[config.mk]
export PLATFORM = asap7
export DESIGN_NAME = demux8x32_buf
export DESIGN_NICKNAME = d
export VERILOG_FILES = /design/src/rtl/demux8x32_buf.sv
export SDC_FILE = /design/constraint.sdc
export NUM_CORES = 1
export LEC_CHECK = 0
export BUFFER_PORTS_ARGS = -buffer_cell BUFx2_ASAP7_75t_R
export CAP_MARGIN = 15
export CORE_MARGIN = 1
export CORE_UTILIZATION = 35
export CORNER = BC
export CTS_CLUSTER_SIZE = 40
export DETAILED_ROUTE_END_ITERATION = 10
export PLACE_DENSITY = 0.63
export SLEW_MARGIN = 20
export SYNTH_ARGS = -nofsm -noshare
export SYNTH_HDL_FRONTEND = slang
export SYNTH_SLANG_ARGS = --single-unit
[constraint.sdc]
# times in ps, capacitances in fF
create_clock -name clk -period 670 [get_ports clk]
set_input_delay 201 -clock clk [delete_from_list [all_inputs] [get_ports clk]]
set_output_delay 201 -clock clk [all_outputs]
set_load 0.5 [all_outputs]
[src/rtl/demux8x32_buf.sv]
// Registered 1-to-8 word demultiplexer: one valid/ready producer fans out into
// eight one-entry holding registers, each drained by its own consumer.

module demux8x32_buf_chan #(
  parameter int WIDTH = 32
) (
  input  logic             clk,
  input  logic             rst,
  input  logic             i_wr,
  input  logic             i_drain,
  input  logic [WIDTH-1:0] i_data,
  output logic             o_valid,
  output logic [WIDTH-1:0] o_data
);
  logic             r_valid;
  logic [WIDTH-1:0] r_data;

  // A write wins over a same-cycle drain: the new word replaces the old one.
  always_ff @(posedge clk or posedge rst) begin
    if (rst) begin
      r_valid <= 1'b0;
      r_data  <= '0;
    end else if (i_wr) begin
      r_valid <= 1'b1;
      r_data  <= i_data;
    end else if (i_drain) begin
      r_valid <= 1'b0;
    end
  end

  assign o_valid = r_valid;
  assign o_data  = r_data;
endmodule

module demux8x32_buf #(
  parameter int WIDTH = 32,
  parameter int CNT_W = 16
) (
  input  logic             clk,
  input  logic             rst,
  input  logic             in_valid,
  output logic             in_ready,
  input  logic [2:0]       SEL,
  input  logic [WIDTH-1:0] data_in,
  output logic [7:0]       out_valid,
  input  logic [7:0]       out_ready,
  output logic [WIDTH-1:0] data_out0,
  output logic [WIDTH-1:0] data_out1,
  output logic [WIDTH-1:0] data_out2,
  output logic [WIDTH-1:0] data_out3,
  output logic [WIDTH-1:0] data_out4,
  output logic [WIDTH-1:0] data_out5,
  output logic [WIDTH-1:0] data_out6,
  output logic [WIDTH-1:0] data_out7,
  output logic [CNT_W-1:0] accept_count
);
  localparam int NUM_LANES = 8;

  logic [NUM_LANES-1:0]            w_valid;
  logic [NUM_LANES-1:0]            w_wr;
  logic [NUM_LANES-1:0]            w_drain;
  logic [NUM_LANES-1:0][WIDTH-1:0] w_data;
  logic                            w_acc;
  logic [CNT_W-1:0]                r_cnt;

  // Ready depends only on the target channel, never on in_valid.
  assign in_ready = ~w_valid[SEL] | out_ready[SEL];
  assign w_acc    = in_valid & in_ready;
  assign w_drain  = w_valid & out_ready;

  genvar k;
  generate
    for (k = 0; k < NUM_LANES; k++) begin : g_lane
      assign w_wr[k] = w_acc && (SEL == 3'(k));
      demux8x32_buf_chan #(.WIDTH(WIDTH)) u_chan (
        .clk     (clk),
        .rst     (rst),
        .i_wr    (w_wr[k]),
        .i_drain (w_drain[k]),
        .i_data  (data_in),
        .o_valid (w_valid[k]),
        .o_data  (w_data[k])
      );
    end
  endgenerate

  always_ff @(posedge clk or posedge rst) begin
    if (rst)        r_cnt <= '0;
    else if (w_acc) r_cnt <= r_cnt + 1'b1;
  end

  assign accept_count = r_cnt;
  assign out_valid    = w_valid;
  assign data_out0    = w_data[0];
  assign data_out1    = w_data[1];
  assign data_out2    = w_data[2];
  assign data_out3    = w_data[3];
  assign data_out4    = w_data[4];
  assign data_out5    = w_data[5];
  assign data_out6    = w_data[6];
  assign data_out7    = w_data[7];
endmodule

[asap7_excerpts/config.mk]
# Some lines of asap7/config.mk
# The design's config.mk overrides what is set with ?=.
export DONT_USE_CELLS          = *x1p*_ASAP7* *xp*_ASAP7*
export DONT_USE_CELLS          += SDF* ICG*
export PLACE_DENSITY ?= 0.60
export MIN_ROUTING_LAYER       ?= M2
export MIN_CLK_ROUTING_LAYER   ?= M4
export MAX_ROUTING_LAYER       ?= M7
[asap7_excerpts/tech.lef]
# Some lines of asap7/lef/asap7_tech_1x_201209.lef
LAYER M1
  TYPE ROUTING ;
  DIRECTION VERTICAL ;
  PITCH 0.036 ;
  WIDTH 0.018 ;
END M1
LAYER M2
  TYPE ROUTING ;
  DIRECTION HORIZONTAL ;
  WIDTH 0.018 ;
  PITCH 0.045 0.036 ;
END M2
LAYER M3
  TYPE ROUTING ;
  DIRECTION VERTICAL ;
  PITCH 0.036 ;
  WIDTH 0.018 ;
END M3
LAYER M4
  TYPE ROUTING ;
  DIRECTION HORIZONTAL ;
  PITCH 0.048 ;
  WIDTH 0.024 ;
END M4
LAYER M5
  TYPE ROUTING ;
  DIRECTION VERTICAL ;
  PITCH 0.048 ;
  WIDTH 0.024 ;
END M5
LAYER M6
  TYPE ROUTING ;
  DIRECTION HORIZONTAL ;
  PITCH 0.064 ;
  WIDTH 0.032 ;
END M6
LAYER M7
  TYPE ROUTING ;
  DIRECTION VERTICAL ;
  PITCH 0.064 ;
  WIDTH 0.032 ;
  TYPE ROUTING ;
  DIRECTION VERTICAL ;
END M7
# Some lines of asap7/lef/asap7sc7p5t_28_R_1x_220121a.lef
SITE asap7sc7p5t
  CLASS CORE ;
  SIZE 0.054 BY 0.270 ;
END asap7sc7p5t
[asap7_excerpts/setRC.tcl]
# Some lines of asap7/setRC.tcl
# Resistance in kohm and capacitance in fF, per um of wire. Final timing uses extracted values instead.
set_layer_rc -layer M2 -resistance 4.62311E-02 -capacitance 1.84542E-01
set_layer_rc -layer M3 -resistance 3.63251E-02 -capacitance 1.53955E-01
set_layer_rc -layer M4 -resistance 2.03083E-02 -capacitance 1.89434E-01
set_layer_rc -layer M5 -resistance 1.93005E-02 -capacitance 1.71593E-01
set_layer_rc -layer M6 -resistance 1.18619E-02 -capacitance 1.76146E-01
set_layer_rc -layer M7 -resistance 1.25311E-02 -capacitance 1.47030E-01
set_wire_rc -signal -resistance 3.23151E-02 -capacitance 1.73323E-01
set_wire_rc -clock -resistance 5.13971E-02 -capacitance 1.44549E-01
[asap7_excerpts/cells.lib]
/* Parts of the Liberty data used for synthesis and timing (excerpt, values as in the source). It
   holds, for a selection of cell families, the type with the most total area after synthesis of run
   1. Some cells of the worst setup path after layout of run 1 are included. Delay tables are given
   for some arcs of that path, cut to the rows and columns near its slews and loads. Of an arc's
   conditions, only those that set its delay on the path are kept. Further tables are examples, with
   their first few index points only. All files have the units and conditions of the first. Other
   cells, attributes and tables are omitted. */
/* asap7/lib/NLDM/asap7sc7p5t_AO_RVT_FF_nldm_211120.lib.gz */
library (asap7sc7p5t_AO_RVT_FF_nldm_211120) {
  delay_model : table_lookup;
  capacitive_load_unit (1,ff);
  leakage_power_unit : "1pW";
  time_unit : "1ps";
  voltage_unit : "1V";
  input_threshold_pct_fall : 50;
  input_threshold_pct_rise : 50;
  nom_temperature : 0;
  nom_voltage : 0.77;
  output_threshold_pct_fall : 50;
  output_threshold_pct_rise : 50;
  slew_lower_threshold_pct_fall : 10;
  slew_lower_threshold_pct_rise : 10;
  slew_upper_threshold_pct_fall : 90;
  slew_upper_threshold_pct_rise : 90;
  operating_conditions (PVT_0P77V_0C) {
    process : 1;
    temperature : 0;
    voltage : 0.77;
  }
  lu_table_template (delay_template_7x7_x1) {
    variable_1 : input_net_transition;
    variable_2 : total_output_net_capacitance;
  }
  cell (AO32x1_ASAP7_75t_R) {
    area : 0.11664;
    pin (Y) {
      direction : output;
      function : "(A1 * A2 * A3) + (B1 * B2)";
      max_capacitance : 46.08;
      timing () {
        related_pin : "A2";
        timing_sense : positive_unate;
        timing_type : combinational;
        when : "(A1 * A3 * B1 * !B2)";
        cell_fall (delay_template_7x7_x1) {
          index_1 ("10, 20, 40");
          index_2 ("0.72, 1.44, 2.88, 5.76");
          values ( \
            "21.3967, 23.839, 27.9285, 35.1319", \
            "23.6934, 26.1286, 30.1894, 37.3923", \
            "27.67, 30.1385, 34.2871, 41.5321" \
          );
        }
      }
    }
    pin (A1) {
      direction : input;
      capacitance : 0.555933;
    }
    pin (A2) {
      direction : input;
      capacitance : 0.469737;
    }
    pin (A3) {
      direction : input;
      capacitance : 0.517448;
    }
    pin (B1) {
      direction : input;
      capacitance : 0.485909;
    }
    pin (B2) {
      direction : input;
      capacitance : 0.443089;
    }
  }
}
/* asap7/lib/NLDM/asap7sc7p5t_INVBUF_RVT_FF_nldm_220122.lib.gz */
library (asap7sc7p5t_INVBUF_RVT_FF_nldm_211120) {
  lu_table_template (delay_template_7x7_x1) {
    variable_1 : input_net_transition;
    variable_2 : total_output_net_capacitance;
  }
  cell (BUFx2_ASAP7_75t_R) {
    area : 0.0729;
    pin (Y) {
      direction : output;
      function : "A";
      max_capacitance : 92.16;
      timing () {
        related_pin : "A";
        timing_sense : positive_unate;
        timing_type : combinational;
        cell_fall (delay_template_7x7_x1) {
          index_1 ("5, 10, 20");
          index_2 ("1.44, 2.88, 5.76");
          values ( \
            "13.3951, 15.6055, 19.421", \
            "15.033, 17.2451, 21.0313", \
            "18.1586, 20.3794, 24.1683" \
          );
        }
      }
    }
    pin (A) {
      direction : input;
      capacitance : 0.577042;
    }
  }
  cell (INVx1_ASAP7_75t_R) {
    area : 0.04374;
    leakage_power () {
      value : 32.6162;
    }
    pin (Y) {
      direction : output;
      function : "!A";
      max_capacitance : 46.08;
      timing () {
        related_pin : "A";
        timing_sense : negative_unate;
        timing_type : combinational;
        cell_fall (delay_template_7x7_x1) {
          index_1 ("10, 20, 40");
          index_2 ("1.44, 2.88, 5.76, 11.52");
          values ( \
            "7.93671, 11.3697, 17.9746, 31.2557", \
            "10.1602, 14.3589, 21.2492, 34.4354", \
            "13.0167, 18.6943, 27.2499, 40.9069" \
          );
        }
      }
    }
    pin (A) {
      direction : input;
      capacitance : 0.683716;
    }
  }
}
/* asap7/lib/NLDM/asap7sc7p5t_OA_RVT_FF_nldm_211120.lib.gz */
library (asap7sc7p5t_OA_RVT_FF_nldm_211120) {
  power_lut_template (power_template_7x7_x1) {
    variable_1 : input_transition_time;
    variable_2 : total_output_net_capacitance;
  }
  cell (OA21x2_ASAP7_75t_R) {
    area : 0.10206;
    leakage_power () {
      value : 118.393;
    }
    pin (Y) {
      direction : output;
      function : "(A1 * B) + (A2 * B)";
      max_capacitance : 92.16;
      internal_power () {
        related_pin : "B";
        when : "(!A1 * A2)";
        rise_power (power_template_7x7_x1) {
          index_1 ("5, 10, 20");
          index_2 ("1.44, 2.88");
          values ( \
            "0.2211, 0.231332", \
            "0.215092, 0.224645", \
            "0.210249, 0.217085" \
          );
        }
      }
    }
    pin (A1) {
      direction : input;
      capacitance : 0.618357;
    }
    pin (A2) {
      direction : input;
      capacitance : 0.64849;
    }
    pin (B) {
      direction : input;
      capacitance : 0.636321;
    }
  }
}
/* asap7/lib/NLDM/asap7sc7p5t_SIMPLE_RVT_FF_nldm_211120.lib.gz */
library (asap7sc7p5t_SIMPLE_RVT_FF_nldm_250407) {
  lu_table_template (delay_template_7x7) {
    variable_1 : input_net_transition;
    variable_2 : total_output_net_capacitance;
  }
  cell (OR4x1_ASAP7_75t_R) {
    area : 0.10206;
    pin (Y) {
      direction : output;
      function : "(A) + (B) + (C) + (D)";
      max_capacitance : 46.08;
      timing () {
        related_pin : "A";
        timing_sense : positive_unate;
        timing_type : combinational;
        cell_fall (delay_template_7x7) {
          index_1 ("20, 40, 80");
          index_2 ("0.72, 1.44");
          values ( \
            "25.4538, 28.3186", \
            "30.3312, 33.297", \
            "37.6556, 40.5978" \
          );
        }
      }
    }
    pin (A) {
      direction : input;
      capacitance : 0.65693;
    }
    pin (B) {
      direction : input;
      capacitance : 0.613645;
    }
    pin (C) {
      direction : input;
      capacitance : 0.612334;
    }
    pin (D) {
      direction : input;
      capacitance : 0.630443;
    }
  }
}
/* asap7/lib/NLDM/asap7sc7p5t_SEQ_RVT_FF_nldm_220123.lib */
library (asap7sc7p5t_SEQ_RVT_FF_nldm_220123) {
  power_lut_template (passive_power_template_7x1) {
    variable_1 : input_transition_time;
  }
  cell (DFFASRHQNx1_ASAP7_75t_R) {
    area : 0.37908;
    leakage_power () {
      value : 190.671;
    }
    pin (QN) {
      direction : output;
      function : "IQN";
      max_capacitance : 46.08;
    }
    pin (CLK) {
      direction : input;
      capacitance : 0.503152;
      internal_power () {
        when : "(!D * !RESETN * !SETN * !QN)";
        rise_power (passive_power_template_7x1) {
          index_1 ("5, 10, 20");
          values ( \
            "0.3345, 0.32966, 0.324972" \
          );
        }
      }
    }
    pin (D) {
      direction : input;
      capacitance : 0.623429;
    }
    pin (RESETN) {
      direction : input;
      capacitance : 0.802909;
    }
    pin (SETN) {
      direction : input;
      capacitance : 1.16446;
    }
    ff (IQN,IQNN) {
      clear : "!SETN";
      clocked_on : "CLK";
      next_state : "!D";
      preset : "!RESETN";
    }
  }
}
Yosys cells after proc, flatten, opt, wreduce, memory -nomap -nowiden
Cells that the tools add are included.
{"block": "totals", "ff_bits": 280, "in_bits": 46, "word_cells": 67}
{"block": "op_classes", "addsub": 1, "order_cmp": 1, "eq_ne": 7, "muxes": 20, "n_bitwise": 4, "n_reduce_logical": 17}
{"operator": "$mux W1", "n": 18}
{"operator": "$add A16 B1 Y16 const B", "n": 1}
{"operator": "$reduce_bool A2 Y1", "n": 8}
{"operator": "$eq A3 B3 Y1 const B", "n": 4}
{"operator": "$and A8 B8 Y8", "n": 1}
{"operator": "$logic_and A1 B1 Y1", "n": 8}
{"operator": "$bmux W1 S3", "n": 2}
{"operator": "$eq A3 B2 Y1 const B", "n": 2}
{"operator": "$lt A3 B4 Y1 const B", "n": 1}
{"operator": "$eq A3 B1 Y1 const B", "n": 1}
{"operator": "$logic_not A3 Y1", "n": 1}
{"operator": "$and A1 B1 Y1", "n": 1}
{"operator": "$not A1 Y1", "n": 1}
{"operator": "$or A1 B1 Y1", "n": 1}

Depth between registers and ports, before layout
Gate-level depths: netlist of run 1.
{"block": "depth", "ltp_word": 7, "mapped_depth": 11, "ltp_nobuf": 6}

Modules after synthesis
A second synthesis of run 1 with hierarchy kept.
{"block": "hier_totals", "cells_unflattened": 1259, "hier_area_um2": 188.592}
{"mod": "demux8x32_buf_chan", "instances": 8, "cells_each": 141, "area_per_inst_um2": 21.418, "seq_area_each_um2": 12.510}
{"mod": "demux8x32_buf", "instances": 1, "cells_each": 131, "area_per_inst_um2": 17.248, "seq_area_each_um2": 6.065}

Least setup slack after synthesis of run 1
Ideal clock, no wire load.
{"block": "synth_timing", "path_type": "input port to output port", "from": "input port SEL[2]", "to": "output port in_ready", "arrival_time_ps": 321.3, "required_time_ps": 469.0, "setup_slack_ps": 147.7, "path_stages": 7, "n_path_buf": 3, "cell_sequence": "BUFx6f > INVx1 > OR4x1 > AO32x1 > BUFx6f > BUFx12f > AND2x2"}
{"block": "synth_between", "elab_chain_cells": 4, "elab_cells_between_ends": 6, "classes_between": "4 x mux; 2 x bitwise"}
{"element": "from (decl)", "line": "43", "text": "input logic [2:0] SEL,"}
{"element": "$bmux W1 S3", "line": "67", "text": "assign in_ready = ~w_valid[SEL] | out_ready[SEL];"}
{"element": "$mux W1 (implied by the code)", "line": "67"}
{"element": "$not A1 Y1", "line": "67"}
{"element": "$or A1 B1 Y1 *", "line": "67"}
{"element": "to (decl)", "line": "42", "text": "output logic in_ready,"}
Mark *: on every way between the ends. The rest lies on a longest branch, timed or not. The select of a mux whose other input is x is not followed.

Final worst setup path of run 1
{"block": "layout_timing", "from": "input port SEL[0]", "to": "output port in_ready"}
The elaborated chain is that of the path after synthesis.

Cells and area after synthesis of run 1, for the excerpt's cell types
{"cell_type": "DFFASRHQNx1", "n": 280, "total_area_um2": 106.142}
{"cell_type": "OA21x2", "n": 260, "total_area_um2": 26.536}
{"cell_type": "INVx1", "n": 286, "total_area_um2": 12.510}
{"cell_type": "BUFx2", "n": 21, "total_area_um2": 1.531}
{"cell_type": "OR4x1", "n": 8, "total_area_um2": 0.816}
{"cell_type": "AO32x1", "n": 2, "total_area_um2": 0.233}
{"cell_type": "types not in the excerpt (21)", "n": 382, "total_area_um2": 39.818}
{"cell_type": "all cells", "n": 1239, "total_area_um2": 187.586}

Slew, load and delay along the final worst setup path of run 1
With extracted wires. A load is pins plus wire; the timer also models wire resistance, so a delay can differ from the table's value at that load.
{"block": "layout_path_start", "path_type": "input port to output port", "input_arrival_ps": 201.0}
{"cell_type": "BUFx2", "pins": "A -> Y", "edges": "rise -> rise", "wire_delay_in_ps": 0.0, "in_slew_ps": 0.1, "fanout": 12, "load_cap_fF": 10.48, "arc_delay_ps": 23.3, "t_out_ps": 224.4}
{"cell_type": "INVx1", "pins": "A -> Y", "edges": "rise -> fall", "wire_delay_in_ps": 1.5, "in_slew_ps": 36.1, "fanout": 6, "load_cap_fF": 4.96, "arc_delay_ps": 23.6, "t_out_ps": 249.5}
{"cell_type": "OR4x1", "pins": "A -> Y", "edges": "fall -> fall", "wire_delay_in_ps": 0.3, "in_slew_ps": 32.9, "fanout": 1, "load_cap_fF": 0.75, "arc_delay_ps": 28.7, "t_out_ps": 278.5}
{"cell_type": "AO32x1", "pins": "A2 -> Y", "edges": "fall -> fall", "wire_delay_in_ps": 0.1, "in_slew_ps": 10.3, "fanout": 2, "load_cap_fF": 1.93, "arc_delay_ps": 25.2, "t_out_ps": 303.8}
{"cell_type": "AND2x2", "pins": "B -> Y", "edges": "fall -> fall", "wire_delay_in_ps": 0.3, "in_slew_ps": 14.8, "fanout": 1, "load_cap_fF": 0.86, "arc_delay_ps": 16.2, "t_out_ps": 320.2}
{"cell_type": "BUFx2", "pins": "A -> Y", "edges": "fall -> fall", "wire_delay_in_ps": 0.1, "in_slew_ps": 5.9, "fanout": 1, "load_cap_fF": 0.83, "arc_delay_ps": 12.7, "t_out_ps": 333.0}
{"block": "layout_path_end", "arrival_time_ps": 333.1, "required_time_ps": 469.0, "setup_slack_ps": 135.9}

==> results.yml, run 1 <==
status:
  outcome: "finished clean"
cts:
  htreeDepth: 1
  postCtsSetupBuffers: 0
  clk_pin_slew_ps: 13
  clock-root-buffer: "BUFx8"
  clock_path_buffers: 3
  cts_tree: "built"
  cts_made_buffers: 16
  insertion_delay_ps: 69
  cts_hold_buf: 0
  cts.sink_count: 280
  cts-resized-gates: 0
floorplan:
  die_area_um2: 632.5
  design.core.area_um2: 530.4
  fp-row-count: 85
  ios: 327
  start_util_pct: 35.37
  dieHeight_um: 25.15
  die_w_um: 25.15
power:
  p_leak_uw: 0.1162
  pwr_density_cell_nw_per_um2: 8931
  ir_drop_v: 0.002401
critical_path:
  cp_max_fo: 12
  worstPathRequired_ps: 469
  r2r_start: "g_lane[3].u_chan.o_valid"
  worst_r2r_path_depth: 6
  reg2reg_slack_ps: 352
  cp-end-kind: "primary output"
  r2r_end: "g_lane[7].u_chan.o_data[16]"
  crit_arrival_ps: 333
  crit_type: "in2out"
  cp-start-kind: "input port"
cells_and_area:
  register_area_um2: 106.1
  mostFrequentLayoutCell: "BUFx2"
  multiInputGateArea_um2: 59.95
  area_growth_pct: 21.82
  final_cell_mix: "BUFx2 (328), INVx1 (285), DFFASRHQNx1 (280), TIEHIx1 (280), OA21x2 (260)"
  n_antenna_cell: 0
  nNetsFinal: 1857
  fill_cells: 2679
  drive_above_1_share_pct: 43.55
place:
  dp_hpwl_mm: 3.356
  port_buffers: 326
  pre_cts_ws_ps: 137.9
  place.gp.congestion: 0.5652
timing:
  hold_viol: 0
  maxSlewViolCount: 0
  setup-tns-final_ps: 0
  setup_viol: 0
  fmax_mhz: 1872
  worst_slew_margin_rel_pct: 22.25
  rsz0062_at_grt: "false"
  worstMarginPinSlew_ps: 248.8
  setup_ws_ps: 135.9
  min_period_ps: 534.1
  clock_skew_ps: 9.308
  finalCritPeriodShare_pct: 79.72
global_routing:
  grt_pass1_vias: 11767
  grt_usage_pct: 8.855
  grt_max_degree: 102
  grt_overflow: 0
  grt_pass1_wl_mm: 7.097
routing:
  drt_pass1_iterations: 3
  drt_iter0_drc: 275
  vias_per_cell: 6.550
  wirelength_mm: 4.752
  vias: 13042
  drc: 0
  drtAntennaViolNets: 0
  post_drt_wl_per_cell_um: 2.387
yosys:
  synth_seq_cells: 280
  yosysSeqAreaShare_pct: 56.58
  synthFlopType: "DFFASRHQNx1"
  yosysWarnings: 1
  syn_area_um2: 187.6
  async_flop_share_pct: 100.0
  syn_avg_cell_area_um2: 0.1514
  synth_top_area_share_pct: 56.58
  ys_types: 27
  synth.area.top_cells: "DFFASRHQNx1 (57%), OA21x2 (14%), INVx1 (6.7%)"
  synth_cells: 1239
  yosys.area.top_type: "DFFASRHQNx1"
min_path:
  holdPathStages: 1
  min_path_type: "reg2reg"
  hold_end: "g_lane[2].u_chan.o_valid"
  worstHoldStart: "g_lane[2].u_chan.o_valid"
job:
  cap_viol_max_count: 0
==> where the power goes <==
group	internal [uW]	switching (uW)	total, uW
registers	820	94.6	914
clock network	273	224	497
logic	365	265	629
==> flip-flops by register name (all words and copies together), names as in the netlist <==
name and count:
g_lane.u_chan.o_valid 8, g_lane.u_chan.o_data 256, accept_count 16
==> critical path, stage by stage <==
cell    delay (ps)
BUFx2           23
INVx1           24
OR4x1           29
AO32x1          25
AND2x2          16
BUFx2           13
==> per-layer routing <==
layer / global-route usage, % / vias up / wire [um]
M1: - / 4568 / -
M2: 21.64 / 7430 / 1876
M3: 17.03 / 860 / 2206
M5: 1.890 / 0 / 150
M4: 2.965 / 184 / 517
M7: 0 / - / 0
M6: 0 / 0 / 0
==> cell usage after synthesis (8+ instances only) <==
cell type	n
OA21x2	260
NAND2x1	129
BUFx2	21
DFFASRHQNx1	280
OR2x2	129
BUFx12f	13
OR4x1	8
BUFx6f	13
AND3x1	15
BUFx3	18
XNOR2x2	10
OAI21x1	8
AND2x2	10
INVx1	286
==> cells by family after synthesis <==
group | count (synthesis) | synth area share, %
buffers and inverters | 356 | 11.43
and+or+nand+nor | 313 | 15.36
DFF | 280 | 56.58
AOI/OAI and AO/OA | 277 | 15.56
xor gates and xnor gates | 12 | 1.042
other | 1 | 0.02332
==> worst max path at each step <==
stage	from	endpoint	slack, ps
2_1_floorplan	SEL[2]	in_ready	148
3_3_place_gp	SEL[1]	in_ready	141
3_5_place_dp	SEL[0]	in_ready	138
4_1_cts	SEL[0]	in_ready	138
5_1_grt	SEL[0]	in_ready	133
6_report	SEL[0]	in_ready	136
==> area by class of cell <==
cell class	count	share of cell area, %
inverters	287	5.525
clock inverters	2	0.1723
tie cells	280	5.360
well taps	170	2.169
flip-flops and latches	280	46.45
multi-input cells	602	26.24
repair buffers	344	11.22
clock buffers	26	2.871
==> through the flow <==
step | cells | hold slack, ps | util [%] | cell area [um2] | power [uW]
after floorplan | 1518 | 38.85 | - | 199.8 | 1315
after global placement | 1963 | 42.02 | 41.77 | 221.6 | 1556
after detailed placement | 1963 | 41.96 | 41.77 | 221.6 | 1560
after CTS | 1991 | 42.31 | 43.08 | 228.5 | 2054
after global routing | 1991 | 44.06 | 43.08 | 228.5 | 2108
final | 1991 | 42.39 | 43.08 | 228.5 | 2041
Note: power is estimated with default switching activity, not from simulation.
==> inputs of run 2 (changes only) <==
--- a/config.mk
+++ b/config.mk
@@ -12,7 +12,7 @@
 export CORNER = BC
 export CTS_CLUSTER_SIZE = 40
 export DETAILED_ROUTE_END_ITERATION = 10
-export PLACE_DENSITY = 0.63
+export PLACE_DENSITY = 0.61
 export SLEW_MARGIN = 20
 export SYNTH_ARGS = -nofsm -noshare
 export SYNTH_HDL_FRONTEND = slang
==> constraint.sdc (replaced) <==
# times in ps, capacitances in fF
create_clock -name clk -period 560 [get_ports clk]
set_input_delay 168 -clock clk [delete_from_list [all_inputs] [get_ports clk]]
set_output_delay 168 -clock clk [all_outputs]
set_load 0.5 [all_outputs]
==> run 2 against run 1 <==
  * Wire length increased by 0.88%
  * Sequential power increased by 19%
  * Global-route usage about the same
  * Design area about the same
  * Clock power increased by 12%
  * Critical endpoint unchanged
==> results.yml, run 2 (synthesis results as in run 1) <==
cts:
  clock-root-buffer: "BUFx8"
  htreeDepth: 1
  cts.sink_count: 280
  cts_hold_buf: 0
  cts_made_buffers: 16
  postCtsSetupBuffers: 0
  clock_path_buffers: 3
  insertion_delay_ps: 71
  cts_tree: "built"
  cts-resized-gates: 0
  clk_pin_slew_ps: 14
timing:
  maxSlewViolCount: 0
  setup-tns-final_ps: 0
  fmax_mhz: 2129
  clock_skew_ps: 12.27
  rsz0062_at_grt: "false"
  setup_viol: 0
  worst_slew_margin_rel_pct: 28.43
  setup_ws_ps: 90.29
  worstMarginPinSlew_ps: 229.0
  hold_viol: 0
  finalCritPeriodShare_pct: 83.88
  min_period_ps: 469.7
global_routing:
  grt_pass1_wl_mm: 7.066
  grt_usage_pct: 8.892
  grt_overflow: 0
  grt_pass1_vias: 11624
  grt_max_degree: 93
critical_path:
  cp_max_fo: 14
  r2r_start: "g_lane[7].u_chan.o_valid"
  worst_r2r_path_depth: 8
  r2r_end: "g_lane[7].u_chan.o_data[12]"
  reg2reg_slack_ps: 249
  worstPathRequired_ps: 392
  crit_type: "in2out"
  cp-end-kind: "primary output"
  critPathMostFrequentCell: "BUFx2"
  max_stage_delay_ps: 30
  critical_path.slowest_cell: "OR4x1"
  crit_arrival_ps: 302
  cp-start-kind: "input port"
  path_cells: "BUFx2, INVx2, OR4x1, AO32x1, AND2x2, BUFx2"
floorplan:
  start_util_pct: 35.37
  dieHeight_um: 25.15
  die_w_um: 25.15
  die_area_um2: 632.5
  fp-row-count: 85
  ios: 327
  design.core.area_um2: 530.4
min_path:
  holdPathStages: 1
  worstHoldStart: "g_lane[7].u_chan.o_valid"
  hold_end: "g_lane[7].u_chan.o_valid"
  min_path_type: "reg2reg"
cells_and_area:
  multiInputGateArea_um2: 59.95
  nNetsFinal: 1864
  area_growth_pct: 21.74
  n_antenna_cell: 0
  mostFrequentLayoutCell: "BUFx2"
  register_area_um2: 106.1
  final_cell_mix: "BUFx2 (327), INVx1 (285), DFFASRHQNx1 (280), TIEHIx1 (280), OA21x2 (260)"
  largest_reg_flops: 256
  fill_cells: 2692
  drive_above_1_share_pct: 43.70
place:
  place.gp.congestion: 0.5709
  port_buffers: 326
  pre_cts_ws_ps: 94.50
  dp_hpwl_mm: 3.406
routing:
  wirelength_mm: 4.794
  vias_per_cell: 6.564
  vias: 13101
  drt_iter0_drc: 215
  post_drt_wl_per_cell_um: 2.402
  drt_pass1_iterations: 4
  drc: 0
  drtAntennaViolNets: 0
job:
  cap_viol_max_count: 0
status:
  outcome: "finished clean"
power:
  ir_drop_v: 0.002957
  pwr_density_cell_nw_per_um2: 10540
  p_leak_uw: 0.1165
==> run 2: metal layers <==
layer | track usage [%] | wire, um | vias to the layer above
M1 | - | - | 4580
M2 | 21.39 | 1880 | 7396
M3 | 17.03 | 2187 | 940
M4 | 3.281 | 563 | 185
M5 | 2.048 | 162 | 0
M6 | 0 | 0 | 0
M7 | 0 | 0 | -
==> run 2: critical path, delay by kind of cell <==
kind / cells / cell delay (ps)
and+or+nand+nor: 2 / 47
buffers and inverters: 3 / 60
AOI/OAI and AO/OA: 1 / 24
==> run 2: stage by stage <==
step                      area [um2]  total power [uW]  instances  util (%)  hold WS, ps
after detailed placement       222.2              1867       1970     41.90        42.24
after global placement         222.2              1863       1970     41.90        41.59
final                          228.4              2406       1996     43.05        42.07
after CTS                      228.4              2422       1996     43.05        42.43
after floorplan                199.8              1573       1518         -        38.85
after global routing           228.4              2486       1996     43.05        43.86
==> run 2: worst max-delay path by stage <==
stage	from	endpoint	slack [ps]	cells after the start
after floorplan	SEL[2]	in_ready	104	7
final	SEL[1]	in_ready	90	6
after global placement	SEL[0]	in_ready	96	6
after detailed placement	SEL[1]	in_ready	95	6
after CTS	SEL[1]	in_ready	94	6
after global routing	SEL[1]	in_ready	89	6
==> run 2: cell type report <==
class                   count  share of cell area (%)
clock inverters             4                  0.1277
flip-flops and latches    280                   46.48
repair buffers            351                   11.52
clock buffers              22                   2.560
tie cells                 280                   5.363
well taps                 170                   2.171
multi-input cells         602                   26.25
inverters                 287                   5.529
==> run 2: report_power, final <==
part | total (uW) | switching (uW) | internal (uW)
clock network | 559 | 265 | 294
logic | 753 | 316 | 437
registers | 1090 | 114 | 980
==> inputs of run 3 (changes only) <==
--- a/config.mk
+++ b/config.mk
@@ -5,6 +5,7 @@
 export SDC_FILE = /design/constraint.sdc
 export NUM_CORES = 1
 export LEC_CHECK = 0
+export ABC_AREA = 1
 export BUFFER_PORTS_ARGS = -buffer_cell BUFx2_ASAP7_75t_R
 export CAP_MARGIN = 15
 export CORE_MARGIN = 1
@@ -12,7 +13,7 @@
 export CORNER = BC
 export CTS_CLUSTER_SIZE = 40
 export DETAILED_ROUTE_END_ITERATION = 10
-export PLACE_DENSITY = 0.61
+export PLACE_DENSITY = 0.6
 export SLEW_MARGIN = 20
 export SYNTH_ARGS = -nofsm -noshare
 export SYNTH_HDL_FRONTEND = slang
==> constraint.sdc (replaced) <==
# times in ps, capacitances in fF
create_clock -name clk -period 480 [get_ports clk]
set_input_delay 144 -clock clk [delete_from_list [all_inputs] [get_ports clk]]
set_output_delay 144 -clock clk [all_outputs]
set_load 0.5 [all_outputs]
==> run 3 against run 2 <==
  * Clock power grew 27%
  * Core utilization shrank 2.3 points
  * First-iteration DRC count grew 40%
  * Critical path type unchanged
==> results.yml, run 3 <==
status:
  outcome: "finished clean"
routing:
  vias_per_cell: 6.843
  wl_m2_mm: 2.437
  vias: 16746
  drt_iter0_drc: 300
  drc: 0
  wirelength_mm: 6.395
  dr_wl_m4_um: 506
  post_drt_wl_per_cell_um: 2.613
  drtAntennaViolNets: 0
  m3_length_mm: 3.264
  drt_pass1_iterations: 4
floorplan:
  ios: 327
  design.core.area_um2: 701.6
  dieHeight_um: 28.55
  fp-row-count: 98
  die_w_um: 28.55
  start_util_pct: 35.16
  die_area_um2: 814.9
min_path:
  holdPathStages: 1
  min_path_type: "reg2reg"
  hold_end: "g_lane[7].u_chan.o_valid"
  worstHoldStart: "g_lane[7].u_chan.o_valid"
power:
  p_int_uw: 1770
  pwr_density_cell_nw_per_um2: 9751
  switching_share_pct: 36.55
  seq_power_share_pct: 37.8
  clkPwrFrac_pct: 25.5
  power_frac_comb_pct: 36.7
  p_switching_uw: 1020
  ir_drop_v: 0.003902
  p_leak_uw: 0.1303
  totalPowerFinal_uw: 2790
timing:
  maxSlewViolCount: 0
  worstMarginPinSlew_ps: 177.3
  fmax_mhz: 2303
  finalCritPeriodShare_pct: 90.45
  setup_viol: 0
  min_period_ps: 434.1
  timing.hold.ws_ps: 40.82
  setup_ws_ps: 45.85
  worst_slew_margin_rel_pct: 44.60
  hold_viol: 0
  clock_skew_ps: 7.293
  rsz0062_at_grt: "false"
  setup-tns-final_ps: 0
critical_path:
  cp_max_fo: 23
  cp-end-kind: "primary output"
  r2r_start: "g_lane[4].u_chan.o_valid"
  crit_arrival_ps: 290
  crit_type: "in2out"
  reg2reg_slack_ps: 180
  worstPathRequired_ps: 336
  r2r_end: "g_lane[2].u_chan.o_data[30]"
  worst_r2r_path_depth: 9
  cp-start-kind: "input port"
yosys:
  yosysWarnings: 1
  synthFlopType: "DFFASRHQNx1"
  yosysSeqAreaShare_pct: 43.03
  syn_area_um2: 246.7
  syn_avg_cell_area_um2: 0.1483
  async_flop_share_pct: 100.0
  synth_cells: 1663
  synth_top_area_share_pct: 43.03
  synth.most_common_cell: "INVx1"
  yosys-top-cells-count: "INVx1 (301), NAND2x1 (295), OAI21x1 (283)"
  synth_seq_cells: 280
  synth.area.top_cells: "DFFASRHQNx1 (43%), NAND3x1 (17%), OAI21x1 (13%)"
  yosys.area.top_type: "DFFASRHQNx1"
  ys_types: 24
cts:
  clock_path_buffers: 3
  cts-resized-gates: 0
  htreeDepth: 1
  cts_made_buffers: 17
  clk_pin_slew_ps: 14
  cts_tree: "built"
  cts_hold_buf: 0
  cts.sink_count: 280
  insertion_delay_ps: 68
  postCtsSetupBuffers: 0
  clock-root-buffer: "BUFx8"
global_routing:
  grt_overflow: 0
  grt_max_degree: 77
  grt_pass1_wl_mm: 9.530
  grt_pass1_vias: 15519
  grt_usage_pct: 9.293
job:
  cap_viol_max_count: 0
cells_and_area:
  nNetsFinal: 2236
  mostFrequentLayoutCell: "BUFx2"
  final_cell_mix: "BUFx2 (327), NAND2x1 (295), INVx1 (294)"
  largest_reg_flops: 256
  area_growth_pct: 16.01
  drive_above_1_share_pct: 20.67
  utilization_pct: 40.79
  n_antenna_cell: 0
place:
  port_buffers: 326
  dp_hpwl_mm: 4.597
  place.gp.congestion: 0.5389
  pre_cts_ws_ps: 51.78
run 3: changes by cell type in the layout (fill, tap and decap cells not counted), sizes merged, moves of 43 or more:
cell / delta
OAI21: +275
OR2: -129
OA21: -260
NAND3: +247
NAND2: +167
BUF: +43
run 3: layout make-up:
type / count / area (um2)
clock buffer: 24 / 6.313
clock inverter: 6 / 0.5686
fill: 3542 / 415.4
inverter: 304 / 13.49
multi-input combinational: 915 / 109.1
sequential: 280 / 106.1
tap: 246 / 7.173
tie: 280 / 12.25
timing repair buffer: 392 / 31.11
run 3: power by group through the flow:
stage          sequential [uW]  clock [uW]  combinational [uW]
6_report                  1060         711                1020
5_1_grt                   1060         745                1090
4_1_cts                   1060         721                1040
3_5_place_dp              1070           0                1030
3_3_place_gp              1070           0                1020
2_1_floorplan             1070           0                 734
run 3: worst max-delay path, cell delays in order:
cell     delay (ps)
BUFx2            44
NOR2x1           23
INVx1            13
AOI21x1           9
OAI21x1          13
NAND2x1          11
NAND2x1          12
BUFx2            14
run 3: worst max path at each step:
stage / startpoint / endpoint / slack (ps) / depth (start not counted)
floorplan: rst / accept_count[0] / 73 / 1
global placement: SEL[0] / in_ready / 53 / 8
detailed placement: SEL[0] / in_ready / 52 / 8
CTS: SEL[0] / in_ready / 51 / 8
global route: SEL[0] / in_ready / 44 / 8
finish: SEL[0] / in_ready / 46 / 8
run 3: logic make-up (layout without fill, tap and decap cells):
group / after synthesis / count (layout) / synth area share, %
flops: 280 / 280 / 43.03
buf+inv: 467 / 726 / 12.73
simple gates: 595 / 595 / 28.73
xor+xnor: 15 / 15 / 0.9753
compound gates: 305 / 305 / 14.52
other cells: 1 / 280 / 0.01773
run 3: routing by layer:
metal  track usage (%)  up-vias  part of all wire, %
M7                   0        -                    0
M3               19.63      876                   51
M4               2.184      212                  7.9
M2               21.63     9772                   38
M1                   -     5886                    -
M5               1.741        0                  2.9
M6                   0        0                    0
run 3: metrics by stage:
step / std cells / area [um2]
finish: 2447 / 286.1
global route: 2447 / 286.1
CTS: 2447 / 286.1
detailed placement: 2417 / 279.3
global placement: 2417 / 279.3
floorplan: 1942 / 258.9
